[config.mk]
export PLATFORM = ihp-sg13g2
export DESIGN_NAME = stopwatch_ctrl
export DESIGN_NICKNAME = d
export VERILOG_FILES = /design/src/rtl/stopwatch_ctrl.sv
export SDC_FILE = /design/constraint.sdc
export NUM_CORES = 1
export LEC_CHECK = 0
export BUFFER_PORTS_ARGS = -buffer_cell sg13g2_buf_2
export CAP_MARGIN = 20
export CORE_AREA = 25 25 162 301
export DETAILED_ROUTE_END_ITERATION = 10
export DIE_AREA = 0 0 187 326
export PLACE_DENSITY = 0.65
export SYNTH_ARGS = -nofsm -noshare
export SYNTH_HDL_FRONTEND = slang
export SYNTH_SLANG_ARGS = --single-unit
[constraint.sdc]
create_clock -name clk_i -period 1.6 [get_ports clk_i]
set_clock_uncertainty 0.15 [all_clocks]
set_input_delay 0.24 -clock clk_i [delete_from_list [all_inputs] [get_ports clk_i]]
set_output_delay 0.24 -clock clk_i [all_outputs]
set_load 0.02 [all_outputs]
[src/rtl/stopwatch_ctrl.sv]
// -----------------------------------------------------------------------------
// stopwatch_ctrl
//   Control sequencer for the stopwatch time-counter datapath. Turns debounced
//   single-cycle button pulses into the datapath count enable / clear, keeps up
//   to LAP_DEPTH lap times and selects the BCD value shown on the display.
//
// Ports
//   clk_i          single clock, rising edge
//   rst_ni         asynchronous active-low reset
//   start_stop_i   start/stop pulse (1 cycle)
//   lap_i          lap pulse (1 cycle)
//   clear_i        clear pulse (1 cycle)
//   recall_i       lap-review pulse (1 cycle)
//   time_i[15:0]   live BCD time {min, sec_tens, sec_units, tenths}
//   wrap_i         1-cycle pulse on 9:59.9 -> 0:00.0 rollover
//   run_o          datapath count enable (registered)
//   clear_o        1-cycle datapath clear (registered)
//   disp_o[15:0]   BCD value for the display mux (combinational select)
//   state_o[2:0]   IDLE=0 RUN=1 SPLIT=2 PAUSE=3 REVIEW=4 (registered)
//   lap_count_o    number of stored laps (registered)
//   lap_full_o     lap_count_o == LAP_DEPTH (registered)
// -----------------------------------------------------------------------------
module stopwatch_ctrl #(
  parameter int LAP_DEPTH    = 8,
  parameter int SPLIT_HOLD   = 200000000,
  parameter bit STOP_ON_WRAP = 1'b1
) (
  input  logic                               clk_i,
  input  logic                               rst_ni,
  input  logic                               start_stop_i,
  input  logic                               lap_i,
  input  logic                               clear_i,
  input  logic                               recall_i,
  input  logic [15:0]                        time_i,
  input  logic                               wrap_i,
  output logic                               run_o,
  output logic                               clear_o,
  output logic [15:0]                        disp_o,
  output logic [2:0]                         state_o,
  output logic [$clog2(LAP_DEPTH+1)-1:0]     lap_count_o,
  output logic                               lap_full_o
);

  localparam int CW = $clog2(LAP_DEPTH + 1);
  localparam int IW = (LAP_DEPTH > 1) ? $clog2(LAP_DEPTH) : 1;
  localparam int HW = (SPLIT_HOLD > 1) ? $clog2(SPLIT_HOLD) : 1;

  typedef enum logic [2:0] {
    S_IDLE   = 3'd0,
    S_RUN    = 3'd1,
    S_SPLIT  = 3'd2,
    S_PAUSE  = 3'd3,
    S_REVIEW = 3'd4
  } state_t;

  state_t          r_state, w_state_next;
  state_t          r_ret,   w_ret_next;     // state to return to from REVIEW
  logic            r_run,   w_run_next;
  logic            r_clear, w_clear_next;
  logic [CW-1:0]   r_lap_count, w_lap_count_next;
  logic            r_lap_full;
  logic [HW-1:0]   r_hold,  w_hold_next;
  logic [IW-1:0]   r_idx,   w_idx_next;
  logic [15:0]     r_held,  w_held_next;
  logic            w_do_lap;
  logic            w_mem_we;
  logic            w_full;
  logic [CW-1:0]   w_idx_inc;

  // Lap storage: plain registers, never reset; only lap_count is cleared.
  logic [15:0]     r_lap_mem [LAP_DEPTH];

  assign w_full    = (r_lap_count == CW'(LAP_DEPTH));
  assign w_idx_inc = CW'(r_idx) + CW'(1);

  // ---------------------------------------------------------------------------
  // Next-state logic. Priority: clear > start_stop > wrap > lap > recall.
  // A pulse a state ignores does not mask lower-priority pulses.
  // ---------------------------------------------------------------------------
  always_comb begin
    w_state_next     = r_state;
    w_ret_next       = r_ret;
    w_clear_next     = 1'b0;
    w_lap_count_next = r_lap_count;
    w_hold_next      = r_hold;
    w_idx_next       = r_idx;
    w_held_next      = r_held;
    w_do_lap         = 1'b0;
    w_mem_we         = 1'b0;
    w_run_next       = 1'b0;

    case (r_state)
      S_IDLE: begin
        if (clear_i) begin
          w_clear_next     = 1'b1;
          w_lap_count_next = '0;
        end else if (start_stop_i) begin
          w_state_next = S_RUN;
        end else if (recall_i && (r_lap_count != '0)) begin
          w_state_next = S_REVIEW;
          w_idx_next   = '0;
          w_ret_next   = S_IDLE;
        end
      end
      S_RUN: begin
        if (start_stop_i) begin
          w_state_next = S_PAUSE;
        end else if (STOP_ON_WRAP && wrap_i) begin
          w_state_next = S_PAUSE;
        end else if (lap_i) begin
          w_do_lap = 1'b1;
        end
      end
      S_SPLIT: begin
        if (start_stop_i) begin
          w_state_next = S_PAUSE;
        end else if (STOP_ON_WRAP && wrap_i) begin
          w_state_next = S_PAUSE;
        end else if (lap_i) begin
          w_do_lap = 1'b1;
        end else if (r_hold == '0) begin
          w_state_next = S_RUN;
        end else begin
          w_hold_next = r_hold - 1'b1;
        end
      end
      S_PAUSE: begin
        if (clear_i) begin
          w_clear_next     = 1'b1;
          w_lap_count_next = '0;
          w_state_next     = S_IDLE;
        end else if (start_stop_i) begin
          w_state_next = S_RUN;
        end else if (recall_i && (r_lap_count != '0)) begin
          w_state_next = S_REVIEW;
          w_idx_next   = '0;
          w_ret_next   = S_PAUSE;
        end
      end
      S_REVIEW: begin
        if (clear_i) begin
          w_clear_next     = 1'b1;
          w_lap_count_next = '0;
          w_state_next     = S_IDLE;
        end else if (start_stop_i) begin
          w_state_next = r_ret;
        end else if (recall_i) begin
          w_idx_next = (w_idx_inc == r_lap_count) ? '0 : w_idx_inc[IW-1:0];
        end
      end
      default: begin
        w_state_next = S_IDLE;
      end
    endcase

    // Lap capture shared by RUN and SPLIT: the split display always refreshes,
    // the memory write only happens while there is room.
    if (w_do_lap) begin
      w_state_next = S_SPLIT;
      w_held_next  = time_i;
      w_hold_next  = HW'(SPLIT_HOLD - 1);
      if (!w_full) begin
        w_mem_we         = 1'b1;
        w_lap_count_next = r_lap_count + 1'b1;
      end
    end

    // run_o is registered from the next state so it tracks state_o exactly.
    w_run_next = (w_state_next == S_RUN) || (w_state_next == S_SPLIT);
  end

  // ---------------------------------------------------------------------------
  // State registers
  // ---------------------------------------------------------------------------
  always_ff @(posedge clk_i or negedge rst_ni) begin
    if (!rst_ni) begin
      r_state     <= S_IDLE;
      r_ret       <= S_IDLE;
      r_run       <= 1'b0;
      r_clear     <= 1'b0;
      r_lap_count <= '0;
      r_lap_full  <= 1'b0;
      r_hold      <= '0;
      r_idx       <= '0;
      r_held      <= '0;
    end else begin
      r_state     <= w_state_next;
      r_ret       <= w_ret_next;
      r_run       <= w_run_next;
      r_clear     <= w_clear_next;
      r_lap_count <= w_lap_count_next;
      r_lap_full  <= (w_lap_count_next == CW'(LAP_DEPTH));
      r_hold      <= w_hold_next;
      r_idx       <= w_idx_next;
      r_held      <= w_held_next;
    end
  end

  always_ff @(posedge clk_i) begin
    if (w_mem_we) begin
      r_lap_mem[r_lap_count[IW-1:0]] <= time_i;
    end
  end

  // ---------------------------------------------------------------------------
  // Outputs
  // ---------------------------------------------------------------------------
  always_comb begin
    disp_o = time_i;
    case (r_state)
      S_SPLIT:  disp_o = r_held;
      S_REVIEW: disp_o = r_lap_mem[r_idx];
      default:  disp_o = time_i;
    endcase
  end

  assign run_o       = r_run;
  assign clear_o     = r_clear;
  assign state_o     = r_state;
  assign lap_count_o = r_lap_count;
  assign lap_full_o  = r_lap_full;

endmodule

==> run summary, run 1 <==
Cells and area
* 0 — antenna fix cells
* 1932 — count of fill cells added during filler insertion
* 25.0% — Layout area overhead
* 20800 um^2 — post-route cell area
* sg13g2_dfrbpq_1 — commonest non-fill, non-tap cell in the layout
* sg13g2_dfrbpq_1 (180), sg13g2_mux2_1 (146), sg13g2_tiehi (128), sg13g2_buf_2 (75), sg13g2_buf_1 (72) — commonest cells after routing, fill and taps aside
* 19.4% — share of cells above drive strength 1
* 55.9% — final core utilization
* 1053 — Post-layout nets

Run
* 0 — number of max-capacitance violations reported

Synth
* sg13g2_dfrbpq_1 — Primary FF master, synth
* 54.9% — Seq/Total Area, Yosys
* 10.1% — simple logic cell fraction of the synthesized area
* 16600 um^2 — area of the mapped netlist
* 23.3% — share of synthesized area spent on multiplexers
* 186 — number of storage elements in the synthesis netlist
* multiplexers — main combinational cell family by area after synthesis
* 5.18% — compound-cell area share of the yosys netlist
* 0.962% — area share of xor/xnor cells in the synthesized design
* 37 — number of distinct library cells after synthesis
* 22.9 um^2 — mean instance size in the synthesized netlist
* 724 — cells after synthesis
* 1 — total of warnings raised by yosys

Clocking
* built — CTS tree
* 3 — maximum count of clock buffers along a single path
* 0.37 ns — clock insertion delay at the later pin of the skew report
* 0.03 ns — Clock Pin Slew Worst Setup and Hold Paths
* 186 — CTS sink count
* 5 — H-tree levels
* 49 — number of buffers inserted during clock tree synthesis
* sg13g2_buf_8 — library cell used as clock root buffer

Placed design
* 0.0172 ns — Setup Slack @ Placement
* 22.7 mm — DP HPWL
* 48 — buffers added on ports
* 18400 um^2 — Post-DP Area
* 0.491 — routability congestion estimate

STA
* 559 MHz — fmax
* yes — RSZ-0062 raised after global routing
* -0.189 ns — min setup slack post-route
* 1 — pins over their fanout limit
* 1.79 ns — post-layout minimum cycle time
* 0.264 ns — slew at the pin with the worst max-slew slack
* 16 — count of final setup violators
* 0 — max-slew violations
* 0 — Hold Vio Cnt, Final
* 89.5% — tightest slew margin relative to the limit
* 0.0883 ns — worst hold margin
* -2.57 ns — Fin Setup TNS
* 112% — final period utilization

Drt
* 6286 — Via Count
* 300 — number of violations reported at the end of detailed-routing iteration 0
* 30.9 mm — total routed wirelength
* 0 — post-route ant nets
* 29.8 um — drt wl/cell
* 6.08 — vias per cell
* 4 — drt pass-1 iters
* 0 — DRC violations left

Floorplanning
* 37100 um^2 — Core Box Area
* 61000 um^2 — full die area
* 187 um — width of the die
* 49 — ports placed on the boundary
* 44.7% — effective utilization at floorplan
* 72 — floorplan row count
* 0 — Well Taps
* 326 um — Die Y

Global routing
* 17 — largest net degree at the start of global routing
* 6511 — via count of the first global-routing pass
* 46.6 mm — first-pass GRT wire length
* 6.84% — All-Layer GR Usage
* 0 — number of antenna violations at the first check in global routing
* 0 — remaining global-route overflow

Setup path
* flop to output pin — critical path start-end classification
* 1.40 ns — crit path DAT
* output pin — type of destination of the critical path
* 7 — largest fanout of any net on the critical path
* flop — kind of start point of the critical path
* 1.21 ns — Worst EP required

Hold path
* primary input to flop — hold crit path type

Power and ir drop
* 756 nW/um^2 — power density over cell area
* 1.17 uW — static leakage
* 11.9 mV — IR drop worst, VDD

Run status
* fanout limit, setup timing — violated checks
* finished with violations — status

[critical path: stages, from the launching register on]
cell,delay (ns)
sg13g2_dfrbpq_2,0.21
sg13g2_buf_16,0.09
sg13g2_buf_16,0.08
sg13g2_mux4_1,0.20
sg13g2_nor2b_2,0.11
sg13g2_a21oi_2,0.05
sg13g2_o21ai_1,0.13
sg13g2_buf_2,0.14
[logic make-up (layout without fill, tap and decap cells)]
family / Yosys count / after routing
flip-flops: 186 / 186
multiplexers: 178 / 178
AND/OR/NAND/NOR: 174 / 174
AO/OA/AOI/OAI: 88 / 88
buffers and inverters: 86 / 269
XOR/XNOR: 11 / 11
other: 1 / 128
[registers in the layout, summed over array words and instances, names as in the netlist]
register	cells
r_hold	28
r_lap_mem	128
run_o	1
r_idx	3
lap_count_o	4
state_o	3
clear_o	1
r_held	16
lap_full_o	1
r_ret	1
[where the power goes]
part,total [uW],switching [uW],internal (uW)
Sequential,8200,430,7770
Clock,4460,1480,2980
Combinational,3020,1310,1720
[what timing repair did]
item                                    CTS  global route
endpoints found under the setup margin   16            61
hold buffers                             19             0
gates resized for setup                  29            26
pin swaps                                15            13
hold endpoints to repair                 39             0
setup buffers                             8            11
[cell usage after synthesis (7+ instances only)]
| library cell | n | area, um^2 |
|---|---|---|
| sg13g2_nor2b_1 | 25 | 227 |
| sg13g2_nand2b_1 | 11 | 99.8 |
| sg13g2_o21ai_1 | 35 | 318 |
| sg13g2_dfrbpq_1 | 186 | 9110 |
| sg13g2_xnor2_1 | 7 | 102 |
| sg13g2_mux4_1 | 32 | 1220 |
| sg13g2_nor3_1 | 11 | 99.8 |
| sg13g2_inv_1 | 12 | 65.3 |
| sg13g2_nand2_1 | 32 | 232 |
| sg13g2_a22oi_1 | 18 | 195 |
| sg13g2_buf_1 | 37 | 269 |
| sg13g2_buf_8 | 12 | 283 |
| sg13g2_or3_1 | 7 | 88.9 |
| sg13g2_nor2_1 | 19 | 138 |
| sg13g2_buf_2 | 12 | 109 |
| sg13g2_nand3_1 | 21 | 191 |
| sg13g2_mux2_1 | 146 | 2650 |
| sg13g2_buf_4 | 13 | 189 |
| sg13g2_a21oi_1 | 28 | 254 |
[final cells by class]
cell class / count / area (um^2) / share of cell area (%)
clock buffer: 49 / 1500 / 7.25
clock inverter: 6 / 32.7 / 0.157
inverter: 12 / 65.3 / 0.315
multi-input combinational: 451 / 6640 / 32.0
sequential: 186 / 9120 / 44.0
tie: 128 / 929 / 4.48
timing repair buffer: 202 / 2460 / 11.9
[stage by stage]
| step | total power, uW | instances |
|---|---|---|
| global route | 16300 | 1034 |
| detailed placement | 11000 | 941 |
| CTS | 15600 | 1023 |
| global placement | 11000 | 941 |
| floorplan | 10100 | 851 |
| finish | 15700 | 1034 |
[layer usage]
layer / vias to the layer above / share of wire, % / wire [um] / GRT usage, %
Metal2: 2912 / 58 / 18000 / 18.3
Metal4: 0 / 2.4 / 727 / 0
Metal5: - / 0 / 0 / 0
Metal3: 114 / 39 / 12200 / 9.82
Metal1: 3260 / - / - / -
[final timing paths]
check | from | endpoint | slack [ns] | cells past startpoint
setup / recovery | r_idx[0]$_DFFE_PN0P_ | disp_o[8] | -0.19 | 7
hold / removal | start_stop_i | state_o[2]$_DFF_PN0_ | 0.09 | 5
setup reg to reg | r_idx[0]$_DFFE_PN0P_ | r_idx[0]$_DFFE_PN0P_ | 0.09 | 8
hold reg to reg | r_ret[0]$_DFFE_PN0P_ | r_ret[0]$_DFFE_PN0P_ | 0.16 | 2
max in group asynchronous | rst_ni | r_held[9]$_DFFE_PN0P_ | 0.52 | 4
min in group asynchronous | rst_ni | r_hold[24]$_DFFE_PN0P_ | 0.32 | 2
Power figures use the tool's default switching activity.
==> inputs of run 2 (changes only) <==
Settings changed: CORE_AREA 25 25 162 301 to 25 25 144 265, DIE_AREA 0 0 187 326 to 0 0 169 290, PLACE_DENSITY 0.65 to 0.82.
==> run 2 against run 1 <==
Effect of this change:
- the flow still finishes with violations (fanout limit, setup timing)
- sequential cell count is the same
- clock power about the same
- non-clock buffer count down 4
- final cell count shrank 0.39%
==> run summary, run 2 (synthesized netlist as in run 1, its figures left out) <==
Cells and area
* 20600 um^2 — post-route cell area, -0.87%
* sg13g2_dfrbpq_1 — commonest non-fill, non-tap cell in the layout
* 6680 um^2 — area of the multi-input gates, +0.60%
* 128 — flip-flop count of the largest register, all copies and words added, unchanged
* 0 — antenna fix cells, unchanged
* 9120 um^2 — combined flip-flop and latch cell area, about the same
* sg13g2_dfrbpq_1 (182), sg13g2_mux2_1 (146), sg13g2_tiehi (128), sg13g2_buf_1 (76), sg13g2_buf_2 (69) — commonest cells after routing, fill and taps aside
* 23.9% — Layout area overhead
* 1049 — Post-layout nets, -0.38%
* 1074 — count of fill cells added during filler insertion, -44%
* 19.4% — share of cells above drive strength 1, -0.022 points
* 72.9% — final core utilization, +17 points

Run status
* finished with violations — status
* fanout limit, setup timing — violated checks

Clocking
* sg13g2_buf_8 — library cell used as clock root buffer
* 49 — number of buffers inserted during clock tree synthesis, unchanged
* 5 — H-tree levels, unchanged
* 3 — maximum count of clock buffers along a single path, unchanged
* 0.03 ns — Clock Pin Slew Worst Setup and Hold Paths, about the same
* 186 — CTS sink count, unchanged
* built — CTS tree
* 0.37 ns — clock insertion delay at the later pin of the skew report, about the same

STA
* -0.214 ns — min setup slack post-route, -0.0257 ns
* 0.305 ns — slew at the pin with the worst max-slew slack, +0.0411 ns
* 16 — count of final setup violators, unchanged
* 0 — max-slew violations, unchanged
* 1 — pins over their fanout limit, unchanged
* 551 MHz — fmax, -1.4%
* 1.81 ns — post-layout minimum cycle time, +0.0257 ns
* 0 — Hold Vio Cnt, Final, unchanged
* 0.0355 ns — worst hold margin, -0.0528 ns
* -2.74 ns — Fin Setup TNS, -0.169 ns
* 87.8% — tightest slew margin relative to the limit, -1.6 points
* 113% — final period utilization, +1.6 points
* yes — RSZ-0062 raised after global routing

Global routing
* 17 — largest net degree at the start of global routing, unchanged
* 6776 — via count of the first global-routing pass, +4.1%
* Metal2 — Most Used Layer, Global Route
* 0 — number of antenna violations at the first check in global routing, unchanged
* 23.1% — GR Util Metal2, +4.8 points
* 8.62% — All-Layer GR Usage, +1.8 points
* 0.272% — Metal4 Use GR, +0.27 points
* 12.3% — GR Metal3 Demand/Resource, +2.4 points
* 48.3 mm — first-pass GRT wire length, +3.7%
* 0 — remaining global-route overflow, unchanged

Drt
* 30.4 um — drt wl/cell, +1.9%
* 6.40 — vias per cell, +5.3%
* 31.3 mm — total routed wirelength, +1.5%
* 331 — number of violations reported at the end of detailed-routing iteration 0, +10%
* 0 — DRC violations left, unchanged
* 6593 — Via Count, +4.9%
* 4 — drt pass-1 iters, unchanged
* 0 — post-route ant nets, unchanged

Floorplanning
* 169 um — width of the die, -9.6%
* 290 um — Die Y, -11%
* 58.8% — effective utilization at floorplan, +14 points
* 49 — ports placed on the boundary, unchanged
* 49000 um^2 — full die area, -20%
* 63 — floorplan row count, -13%
* 28200 um^2 — Core Box Area, -24%
* 0 — Well Taps, unchanged

Power and ir drop
* 0.663 uW — static leakage, -44%
* 15.2 mV — IR drop worst, VDD, +27%
* 763 nW/um^2 — power density over cell area, +0.94%

Setup path
* 7 — worst reg-to-reg path cell count, -1
* 1.42 ns — crit path DAT, +0.02 ns
* 1.21 ns — Worst EP required, about the same
* output pin — type of destination of the critical path
* flop — kind of start point of the critical path
* 8 — largest fanout of any net on the critical path, +1
* flop to output pin — critical path start-end classification

Placed design
* 18100 um^2 — Post-DP Area, -1.3%
* 48 — buffers added on ports, unchanged
* 0.506 — routability congestion estimate, +3.0%
* 21.6 mm — DP HPWL, -4.7%

Run
* 0 — number of max-capacitance violations reported, unchanged

Hold path
* 4 — Worst Hold Depth, -1
* primary input to flop — hold crit path type

run 2: changes by cell type in the layout (fill, tap and decap cells not counted), moves of 3 or more:
cell            delta
sg13g2_buf_2       -6
sg13g2_a21oi_1     -3
sg13g2_a21oi_2     +3
sg13g2_buf_16      -5
sg13g2_buf_4       +4
sg13g2_buf_1       +4
run 2: area by class of cell:
type | count | area share [%]
Sequential cell | 186 | 44.3
Multi-Input combinational cell | 451 | 32.5
Timing Repair Buffer | 198 | 10.9
Clock buffer | 49 | 7.31
Tie cell | 128 | 4.52
Inverter | 12 | 0.317
Clock inverter | 6 | 0.159
run 2: worst paths after layout:
path	start	endpoint	slack, ns
setup / recovery	r_idx[0]$_DFFE_PN0P_	disp_o[10]	-0.21
setup reg to reg	state_o[1]$_DFF_PN0_	r_lap_mem[0][9]$_DFFE_PP_	0.04
hold reg to reg	r_ret[0]$_DFFE_PN0P_	r_ret[0]$_DFFE_PN0P_	0.15
hold / removal	recall_i	r_ret[0]$_DFFE_PN0P_	0.04
max in group asynchronous	rst_ni	r_held[12]$_DFFE_PN0P_	0.44
min in group asynchronous	rst_ni	r_hold[11]$_DFFE_PN0P_	0.33
run 2: worst max-delay path, stage by stage (launching register included):
cell and delay, ns:
sg13g2_dfrbpq_2 0.23, sg13g2_buf_4 0.13, sg13g2_buf_16 0.08, sg13g2_mux4_1 0.22, sg13g2_nor2b_2 0.09, sg13g2_a21oi_1 0.07, sg13g2_o21ai_1 0.10, sg13g2_buf_2 0.13
run 2: what timing repair did:
action	CTS	global route
endpoints found under the setup margin	16	61
setup buffers	14	17
gates resized for setup	43	32
hold buffers	19	0
pin swaps	8	22
endpoints found under the hold margin	36	0
run 2: routing by layer:
layer   up-vias  wire [um]
Metal5        -         19
Metal2     3112      17500
Metal3      219      12800
Metal1     3260          -
Metal4        2       1070
run 2: per-stage QoR:
stage	cells	power (uW)	setup slack (ns)
after detailed placement	929	10900	-0.0227
after CTS	1017	15500	-0.222
after floorplan	851	10100	0.0645
final	1030	15700	-0.214
after global placement	929	10800	0.0367
after global routing	1030	16200	-0.293
run 2: power by group:
group          switching (uW)  internal, uW
logic                    1360          1640
registers                 461          7770
clock network            1470          2980
total                    3300         12400
==> inputs of run 3 (changes only) <==
Settings changed: ABC_AREA set to 1, CORE_AREA 25 25 144 265 to 25 25 143 263, DIE_AREA 0 0 169 290 to 0 0 168 288, PLACE_DENSITY 0.82 to 0.83.
==> run 3 against run 2 <==
Effect of this change:
- the run still ends with fanout limit, setup timing unresolved
- register-to-register slack worse by 0.23 ns
- sequential power fell by 1%
- combinational power rose by 52%
- fmax decreased by 5.9%
- clock power rose by 3%
- synthesized cell count is 43% higher
- count of clock-buffer cells in the layout stayed put
- area after synthesis is 1.7% lower
- worst hold slack better by 0.0036 ns
- final cell count is 40% higher
- sequential cell count unchanged
- critical endpoint is now disp_o[11]
==> run summary, run 3 <==
Hold path
* recall_i — worst min-delay path startpoint
* 5 — Worst Hold Depth, +1
* r_ret[0]$_DFFE_PN0P_ — worst-case hold path end point
* primary input to flop — hold crit path type

Cells and area
* sg13g2_o21ai_1 (177), sg13g2_dfrbpq_1 (177), sg13g2_nand2_1 (168), sg13g2_tiehi (128), sg13g2_buf_1 (100) — commonest cells after routing, fill and taps aside
* 0 — antenna fix cells, unchanged
* 83.6% — final core utilization, +11 points
* 23.5% — share of cells above drive strength 1, +4.1 points
* 23000 um^2 — post-route cell area, +12%
* 1456 — Post-layout nets, +39%
* 128 — flip-flop count of the largest register, all copies and words added, unchanged
* 40.7% — Layout area overhead

Placed design
* 0.523 — routability congestion estimate, +3.4%
* -0.0673 ns — Setup Slack @ Placement, -0.0446 ns
* 18500 um^2 — Post-DP Area, +2.0%
* 48 — buffers added on ports, unchanged
* 24.9 mm — DP HPWL, +15%

Clocking
* 49 — number of buffers inserted during clock tree synthesis, unchanged
* 3 — maximum count of clock buffers along a single path, unchanged
* 186 — CTS sink count, unchanged
* sg13g2_buf_8 — library cell used as clock root buffer
* built — CTS tree
* 0.38 ns — clock insertion delay at the later pin of the skew report, about the same
* 0.03 ns — Clock Pin Slew Worst Setup and Hold Paths, about the same
* 5 — H-tree levels, unchanged

Synth
* sg13g2_dfrbpq_1 — cell type contributing the most total cell area after synthesis
* 55.8% — fraction of synthesized cell area taken by the top area cell type, +0.95 points
* 186 — number of storage elements in the synthesis netlist, unchanged
* sg13g2_nand2_1 — most common cell in the netlist
* 55.8% — Seq/Total Area, Yosys, +0.95 points
* 1037 — cells after synthesis, +43%
* sg13g2_dfrbpq_1 — Primary FF master, synth
* 1 — total of warnings raised by yosys, unchanged
* 16300 um^2 — area of the mapped netlist, -1.7%
* sg13g2_nand2_1 (224), sg13g2_dfrbpq_1 (186), sg13g2_o21ai_1 (177), sg13g2_nand3_1 (94), sg13g2_nand2b_1 (71) — Commonest cells post-synth
* 31 — number of distinct library cells after synthesis, -16%
* sg13g2_dfrbpq_1 (56%), sg13g2_nand2_1 (10%), sg13g2_o21ai_1 (9.8%), sg13g2_nand3_1 (5.2%), sg13g2_nand2b_1 (3.9%) — cell types occupying the most area after synthesis
* 15.7 um^2 — mean instance size in the synthesized netlist, -31%

Drt
* 0 — post-route ant nets, unchanged
* 49.9 mm — total routed wirelength, +59%
* 0 — DRC violations left, unchanged
* 17.2 mm — sum of Metal3 wire segment lengths after detailed routing, +35%
* 10170 — Via Count, +54%
* 24.5 mm — Routed Metal2 length, +40%
* 1069 — number of violations reported at the end of detailed-routing iteration 0, +220%
* 7.08 — vias per cell, +11%
* 34.7 um — drt wl/cell, +14%
* 8.14 mm — routed wl Metal4, +660%
* 5 — drt pass-1 iters, +1

STA
* 1.93 ns — post-layout minimum cycle time, +0.114 ns
* 84.6% — tightest slew margin relative to the limit, -3.2 points
* 120% — final period utilization, +7.1 points
* -0.328 ns — min setup slack post-route, -0.114 ns
* 1 — pins over their fanout limit, unchanged
* 0.0392 ns — worst hold margin, +0.00365 ns
* 0 — max-slew violations, unchanged
* 0 — Hold Vio Cnt, Final, unchanged
* yes — RSZ-0062 raised after global routing
* 0.386 ns — slew at the pin with the worst max-slew slack, +0.0812 ns
* 181 — count of final setup violators, +165
* 519 MHz — fmax, -5.9%

Power and ir drop
* 26.4% — combinational power share, +7.2 points
* 47.0% — sequential fraction of design power, -5.5 points
* 12600 uW — internal cell power, +1.5%
* 0.519 uW — static leakage, -22%
* 4730 uW — power spent charging and discharging nets, +44%
* 27.3% — net switching share of the total power, +6.3 points
* 17300 uW — Total Power Consumption, +10%
* 16.0 mV — IR drop worst, VDD, +5.1%
* 754 nW/um^2 — power density over cell area, -1.1%
* 26.5% — clock network fraction of total power, -1.9 points

Setup path
* 1.54 ns — crit path DAT, +0.12 ns
* flop to output pin — critical path start-end classification
* 1.21 ns — Worst EP required, about the same
* 15 — worst reg-to-reg path cell count, +8
* -0.19 ns — flop2flop setup slack, -0.23 ns
* flop — kind of start point of the critical path
* r_lap_mem[7][11]$_DFFE_PP_ — worst r2r dst
* output pin — type of destination of the critical path
* 8 — largest fanout of any net on the critical path, unchanged
* state_o[1]$_DFF_PN0_ — beginning of the worst register-to-register path

Global routing
* 56.5 mm — first-pass GRT wire length, +17%
* 0 — number of antenna violations at the first check in global routing, unchanged
* 10.0% — All-Layer GR Usage, +1.4 points
* 0 — remaining global-route overflow, unchanged
* 8448 — via count of the first global-routing pass, +25%
* 17 — largest net degree at the start of global routing, unchanged

Floorplanning
* 48400 um^2 — full die area, -1.3%
* 0 — Well Taps, unchanged
* 288 um — Die Y, -0.69%
* 49 — ports placed on the boundary, unchanged
* 168 um — width of the die, -0.59%
* 27400 um^2 — Core Box Area, -2.8%
* 62 — floorplan row count, -1.6%
* 59.5% — effective utilization at floorplan, +0.65 points

Run status
* fanout limit, setup timing — violated checks
* finished with violations — status

Run
* 0 — number of max-capacitance violations reported, unchanged

## run 3: changes by cell type after synthesis, sizes merged, moves of 54 or more
cell    delta
o21ai    +142
inv       +54
mux2     -146
nand2b    +60
nand2    +198
nand3     +73
## run 3: kinds of logic after synthesis
logic type | share of synthesized area, %
flops | 55.8
buf+inv | 5.66
other cells | 0.0445
simple gates | 23.2
xor+xnor | 0.623
compound gates | 14.7
## run 3: power groups by stage
stage	Combinational [uW]	Clock [uW]	Sequential, uW
after global placement	3080	0	8020
after floorplan	2080	0	7970
after detailed placement	3210	0	8050
after CTS	3600	4430	8020
after global routing	4850	4730	8190
final	4580	4600	8140
## run 3: routing by layer
metal   global-route usage [%]  share of wire (%)  up-vias
Metal1                       -                  -     4302
Metal2                    26.5                 49     4846
Metal3                    13.9                 34     1013
Metal4                    1.03                 16        9
Metal5                       0              0.056        -
## run 3: metrics by stage
step | cells | TNS [ns]
global placement | 1300 | -0.0584
floorplan | 1164 | 0
detailed placement | 1300 | -0.591
CTS | 1384 | -2.43
finish | 1437 | -18.26
global route | 1437 | -29.17
## run 3: worst max-delay path, cell delays in order (launching register included)
cell and delay [ns]:
sg13g2_dfrbpq_2 0.26, sg13g2_buf_1 0.25, sg13g2_nand2b_1 0.11, sg13g2_nand3_1 0.06
sg13g2_nand3_1 0.14, sg13g2_nand3_1 0.15, sg13g2_nand2_2 0.09, sg13g2_buf_8 0.10
## run 3: area by class of cell
| cell class | count | area [um^2] |
|---|---|---|
| clock inverter | 6 | 32.7 |
| timing repair buffer | 280 | 4320 |
| tie | 128 | 929 |
| inverter | 66 | 417 |
| fill | 843 | 4490 |
| multi-input combinational | 722 | 6630 |
| clock buffer | 49 | 1500 |
| sequential | 186 | 9130 |
## run 3: repair_timing
item	in CTS	in global routing
resized for setup	65	248
pin swaps	28	36
setup buffers	12	56
hold buffers	18	0
setup endpoints to repair	55	176
hold endpoints to repair	19	0
## run 3: worst max-delay path by stage
stage,from,to,cells past startpoint
floorplan,r_hold[0]$_DFFE_PN0P_,r_hold[18]$_DFFE_PN0P_,14
CTS,r_idx[0]$_DFFE_PN0P_,disp_o[6],9
global placement,start_stop_i,r_lap_mem[1][2]$_DFFE_PP_,12
finish,r_idx[0]$_DFFE_PN0P_,disp_o[11],7
global route,r_idx[0]$_DFFE_PN0P_,disp_o[11],7
detailed placement,state_o[1]$_DFF_PN0_,r_lap_mem[1][15]$_DFFE_PP_,10
